### src/rtl/dmem_responder.sv
// dmem_responder: dCPU bus memory responder with wait states, ready pulse, mapped output port and backdoor load.
module dmem_responder #(
  parameter int WAIT_STATES = 0,
  parameter logic [7:0] OUT_ADDR = 8'hFF
) (
  input  logic       clk,
  input  logic       rst,
  input  logic [7:0] addr,
  input  logic       R,
  input  logic       W,
  input  logic [7:0] data_in,
  output logic [7:0] mem_out,
  output logic       ready,
  output logic       err,
  output logic [7:0] out_port,
  input  logic       load_en,
  input  logic [7:0] load_addr,
  input  logic [7:0] load_data
);
  if (WAIT_STATES < 0 || WAIT_STATES > 15) begin : g_bad_wait
    $error("WAIT_STATES must be in 0..15");
  end
  localparam logic [3:0] WS = 4'(WAIT_STATES);
  typedef enum logic {IDLE, BUSY} state_t;
  typedef enum logic [1:0] {OP_RD, OP_WR, OP_BOTH} op_t;
  state_t     state;
  op_t        op;
  logic [3:0] cnt;
  logic [7:0] a, d, rdata;
  logic [7:0] ram [256];
  logic       done, do_wr;
  assign done    = state == BUSY && cnt == 4'd0;
  assign do_wr   = !rst && done && op == OP_WR && a != OUT_ADDR;
  assign mem_out = !R ? rdata : 8'h00;
  always_ff @(posedge clk) begin
    if (rst) begin
      state    <= IDLE;
      cnt      <= 4'd0;
      rdata    <= 8'h00;
      ready    <= 1'b0;
      err      <= 1'b0;
      out_port <= 8'h00;
    end else begin
      ready <= 1'b0;
      if (state == IDLE) begin
        if (!R || !W) begin
          a     <= addr;
          d     <= data_in;
          op    <= (!R && !W) ? OP_BOTH : !R ? OP_RD : OP_WR;
          cnt   <= WS;
          state <= BUSY;
        end
      end else if (cnt != 4'd0) begin
        cnt <= cnt - 4'd1;
      end else begin
        ready <= 1'b1;
        state <= IDLE;
        if (op == OP_RD) rdata <= a == OUT_ADDR ? out_port : ram[a];
        if (op == OP_WR && a == OUT_ADDR) out_port <= d;
        if (op == OP_BOTH) err <= 1'b1;
      end
    end
  end
  // Backdoor load comes last so it overrides a same-cycle bus write.
  always_ff @(posedge clk) begin
    if (do_wr) ram[a] <= d;
    if (load_en) ram[load_addr] <= load_data;
  end
endmodule

### config.mk
export PLATFORM = asap7
export DESIGN_NAME = dmem_responder
export DESIGN_NICKNAME = d
export VERILOG_FILES = /design/src/rtl/dmem_responder.sv
export SDC_FILE = /design/constraint.sdc
export NUM_CORES = 2
export LEC_CHECK = 0
export ABC_AREA = 1
export BUFFER_PORTS_ARGS = -buffer_cell BUFx2_ASAP7_75t_R
export CAP_MARGIN = 20
export CORE_ASPECT_RATIO = 1.75
export CORE_MARGIN = 3
export CORE_UTILIZATION = 44
export CORNER = TC
export CTS_CLUSTER_DIAMETER = 50
export DETAILED_ROUTE_END_ITERATION = 12
export GPL_TIMING_DRIVEN = 0
export SYNTH_ARGS = -nofsm -noshare
export SYNTH_HDL_FRONTEND = slang
export SYNTH_SLANG_ARGS = --single-unit
### constraint.sdc
# times in ps, capacitances in fF
create_clock -name clk -period 690 [get_ports clk]
set_input_delay 172.5 -clock clk [delete_from_list [all_inputs] [get_ports clk]]
set_output_delay 172.5 -clock clk [all_outputs]
set_load 5 [all_outputs]
# Word level (Yosys, flattened, before mapping)
# Memory sizes are Yosys's and may differ from the RTL's. A register that Yosys moved wholly into a read port is not among the register bits.
# Cells that the tools add are included.
[word_totals]
n_memories = 1
wordCells = 54
output_inout_bits = 18
input_bits = 37
ff_bits = 41
ram_bits = 2048
[classes]
reduce_logical = 20
eq_ne = 5
add_sub_neg = 1
muxes = 15
n_bitwise = 3
[memory_table]
columns = ["name", "words", "width", "rd", "rd_clocked_by_memory_dff", "write_ports", "line", "text"]
rows = [
  ["ram", 256, 8, 1, 1, 2, "30", "logic [7:0] ram [256];"],
]
[ops]
columns = ["cell", "count"]
rows = [
  ["8-bit two-way mux", 3],
  ["4-bit two-way mux", 3],
  ["3-bit AND reduction", 4],
  ["1-bit two-way mux", 9],
  ["8-bit == test, second input constant", 1],
  ["8-bit inequality test, second input constant", 1],
  ["1-bit logical AND", 6],
  ["4-bit logical NOT", 1],
  ["4-bit nonzero test", 1],
  ["4-bit by 1-bit subtractor with 4-bit output, second input constant", 1],
  ["1-bit logical NOT", 3],
  ["1-bit NOT", 3],
  ["2-bit by 1-bit == test with 1-bit output, second input constant", 1],
  ["2-bit == test, second input constant", 1],
  ["2-bit logical NOT", 1],
  ["2-bit by 1-bit inequality test with 1-bit output, second input constant", 1],
  ["2-bit AND reduction", 1],
  ["2-bit nonzero test", 1],
  ["2-bit OR reduction", 1],
  ["1-bit logical OR", 1],
]

# Depth between registers and ports, before layout
[depth]
depth_word = 7
depth_mapped = 16
mapped_depth_nobuf = 12

# Worst setup path before layout
# Ideal clock, no wire load.
[synth_timing]
path_kind = "input -> register"
startpoint = "in load_addr[3]"
endpoint = "mem ram[207][4]"
required_time_ps = 669.9
arrival_ps = 437.3
slack_ps = 232.7
stages = 11
n_path_buf = 3
cell_sequence = "AND3x1 > INVx1 > NOR2x1 > BUFx2 > AND2x2 > INVx1 > OA21x2 > BUFx2 > BUFx2 > AOI21x1 > AO21x1"
[synth_rtl]
columns = ["item", "line", "text"]
rows = [
  ["start, declared", "17", "input logic [7:0] load_addr,"],
  ["end, declared", "30", ""],
]

==> results.md <==
- Unrepaired setup endpoints after global routing: false
- Crit-path cells: BUFx2 > INVx1 > OR3x1 > NOR2x1 > BUFx2 > BUFx2 > BUFx2 > AND3x1 > AO21x1 > AO21x1
- Mapped Cells: 17.12k
- Design Area, Final: 2072 µm²
- WS Path Type: in -> reg
- First-pass GRT wire length: 155700 µm
- Share of cells above drive strength 1: 0.1962
- LEAKAGE: 1955 nW
- Synth area leaders: DFFHQNx1, AO21x1, NOR2x1
- Largest net degree at the start of global routing: 26
- Most used cell along the critical path: BUFx2
- IO Port Bufs: 47
- Crit start category: input port
- Place WS: -195.5 ps
- Power density of the placed cells: 6836 nW/µm²
- Max Freq: 1351 MHz
- Die W: 56.67 µm
- Fin. max-slew vios: 0
- Synth Area per Inst: 0.1155 µm²
- Critical Path Max Stage Delay: 139 ps
- Min-delay src: ram[18][0]
- Worst setup margin: -49.94 ps
- Post-synthesis register bit count: 2097
- Finish-stage setup viols: 73
- Filler Cell Count: 24.84k
- Die height: 94.68 µm
- CTS tree: built
- Drt total wl: 130400 µm
- Routed wire per std cell: 7.103 µm
- Area leader, netlist: DFFHQNx1
- Async SR Flop Fraction: 0
- Vias/cell: 10.71
- H-tree depth: 3
- Clk Latency, worst-skew pair: 140 ps
- Slew margin rel.: 0.004256
- Gr usage total: 0.2743
- Syn nets: 17.16k
- Maximum VDD drop: 4390 µV
- Vias in the first global route: 147.4k
- Clock Tree Buf Depth: 3
- DR vias: 196.6k
- Gr ovfl total: 0
- CP Data Arrival Time: 852 ps
- Core Box Area: 4467 µm²
- Finished Core Util: 0.4639
- Fin crit share: 1.072
- Worst Setup End Kind: flip-flop
- Post-synth top cells: AO21x1, NOR2x1, DFFHQNx1
- CP startpoint: load_addr[3]
- Antenna diodes: 0
- Crit path buf inv count: 5
- Worst endpoint required time: 802 ps
- Ys Warns: 1
- Global placement routability congestion: 0.8561
- Status: finished, violations left
- Post-CTS Setup Inserts: 0
- Max_cap viols: 0
- Worst-margin pin slew: 318.6 ps
- Nets: 17.32k
- CTS Root Buffer Type: BUFx24
- Post-synthesis sequential area ratio: 0.3093
- Top Ports: 55
- Dpl hpwl: 94150 µm
- CP Max Fanout: 10
- Starting DRT DRC Count: 5568
- Failing checks: negative setup slack
- Placed cell area: 2009 µm²
- Reg clk slew, reported paths: 20 ps
- P&R area growth vs syn: 4.811%
- CTS buffer count: 110
- CP max stage cell: NOR2x1
- Cell Rows: 327
- Main synth FF type: DFFHQNx1
- HP Class: reg -> reg
- Unique cell type count in the Yosys netlist: 40
- Initial Util: 0.4426
- Most frequent cell after synthesis: AO21x1
- Fin crit period: 739.9 ps
- Post-route ant nets: 0
- DRT Pass-1 Iters: 9
- Clock skew: 22.75 ps
- CTS Sinks: 2097
- Crit path max-delay family: buffers and inverters
- Post-route DRC: 0
- Final Hold Viols: 0
- Synth top area share: 0.3093
- Post-Synthesis Cell Area: 1977 µm²
- Die area: 5365 µm²
## power by group
part / switching, mW / total, mW / internal [mW] / leakage [nW]
Sequential: 0.442 / 4.84 / 4.39 / 459
Combinational: 3.94 / 5.90 / 1.96 / 1400
Clock: 1.49 / 3.43 / 1.94 / 98.7
Total: 5.88 / 14.2 / 8.28 / 1960
## state kept, by name, indices dropped and copies added (netlist names), named ones only
register / flops
cnt: 4
d: 8
rdata: 8
op: 2
state: 1
out_port: 8
err: 1
a: 8
ready: 1
ram: 2048
## kinds of logic after synthesis
family,synth area share
simple gates,0.2403
flops,0.3093
compound gates,0.3433
buf+inv,0.1071
## cell usage in the layout (no fill, tap or decap), drive strengths merged, types with 2 or more instances in the layout
master,instances
OAI21,958
NOR2,2541
AOI21,596
NAND2,256
CKINVDC,2
OR2,80
BUF,2108
OA21,388
AND2,474
NAND3,5
OR3,56
NOR3,5
AOI22,5
DFFHQN,2097
AND4,2
AO221,6
AO32,2
INV,798
AND3,1977
OA22,8
AOI211,121
OAI22,41
OA211,10
AO21,4833
## what timing repair did
action                                  4_1_cts  5_1_grt
pin swaps                                     0        0
hold buffers                                  0        0
endpoints found under the setup margin       23       31
gates resized for setup                       3        4
## per-stage QoR
step | setup TNS, ps | power (mW) | cells | hold WS (ps)
2_1_floorplan | 0 | 8.447 | 17120 | 49.29
3_3_place_gp | -93804 | 10.39 | 18150 | 50.85
3_5_place_dp | -92981 | 10.40 | 18150 | 51.40
4_1_cts | -0.1203 | 13.62 | 18354 | 35.86
5_1_grt | 0 | 13.92 | 18354 | 52.75
6_report | -1083 | 14.17 | 18354 | 52.01
## path summary, 6_finish.rpt
kind	depth (start not counted)	end	slack [ps]
hold reg to reg	1	ram[18][0]	52
setup / recovery	10	ram[234][2]	-50
hold / removal	1	ram[18][0]	52
setup reg to reg	13	rdata[6]	-29
## routing by layer
layer  routed length [µm]  GRT usage
M2                  28850     0.4019
M3                  53950     0.4936
M4                  22290     0.1751
M5                  21790     0.2723
M6                   1143   0.009655
M7                   2340    0.04039
## final cells by class
| cell class | instances | area [µm²] | area share |
|---|---|---|---|
| Buffer | 1891 | 177.7 | 0.08574 |
| Timing Repair Buffer | 47 | 3.426 | 0.001653 |
| Sequential cell | 2097 | 611.5 | 0.2951 |
| Clock inverter | 34 | 3.616 | 0.001745 |
| Multi-Input combinational cell | 12366 | 1154 | 0.5570 |
| Clock buffer | 170 | 59.15 | 0.02854 |
| Inverter | 766 | 34.00 | 0.01641 |
| Tap cell | 983 | 28.66 | 0.01383 |
## worst reg2reg max path: stages, from the launching register on
cell	delay [ps]
DFFHQNx1	51
BUFx2	38
BUFx2	68
BUFx2	97
BUFx2	144
OAI21x1	62
AOI21x1	19
AOI21x1	27
AOI21x1	37
AOI21x1	30
AOI22x1	57
OAI21x1	26
OAI21x1	30
AOI21x1	15
No activity file was read; power rests on OpenSTA's default activity.
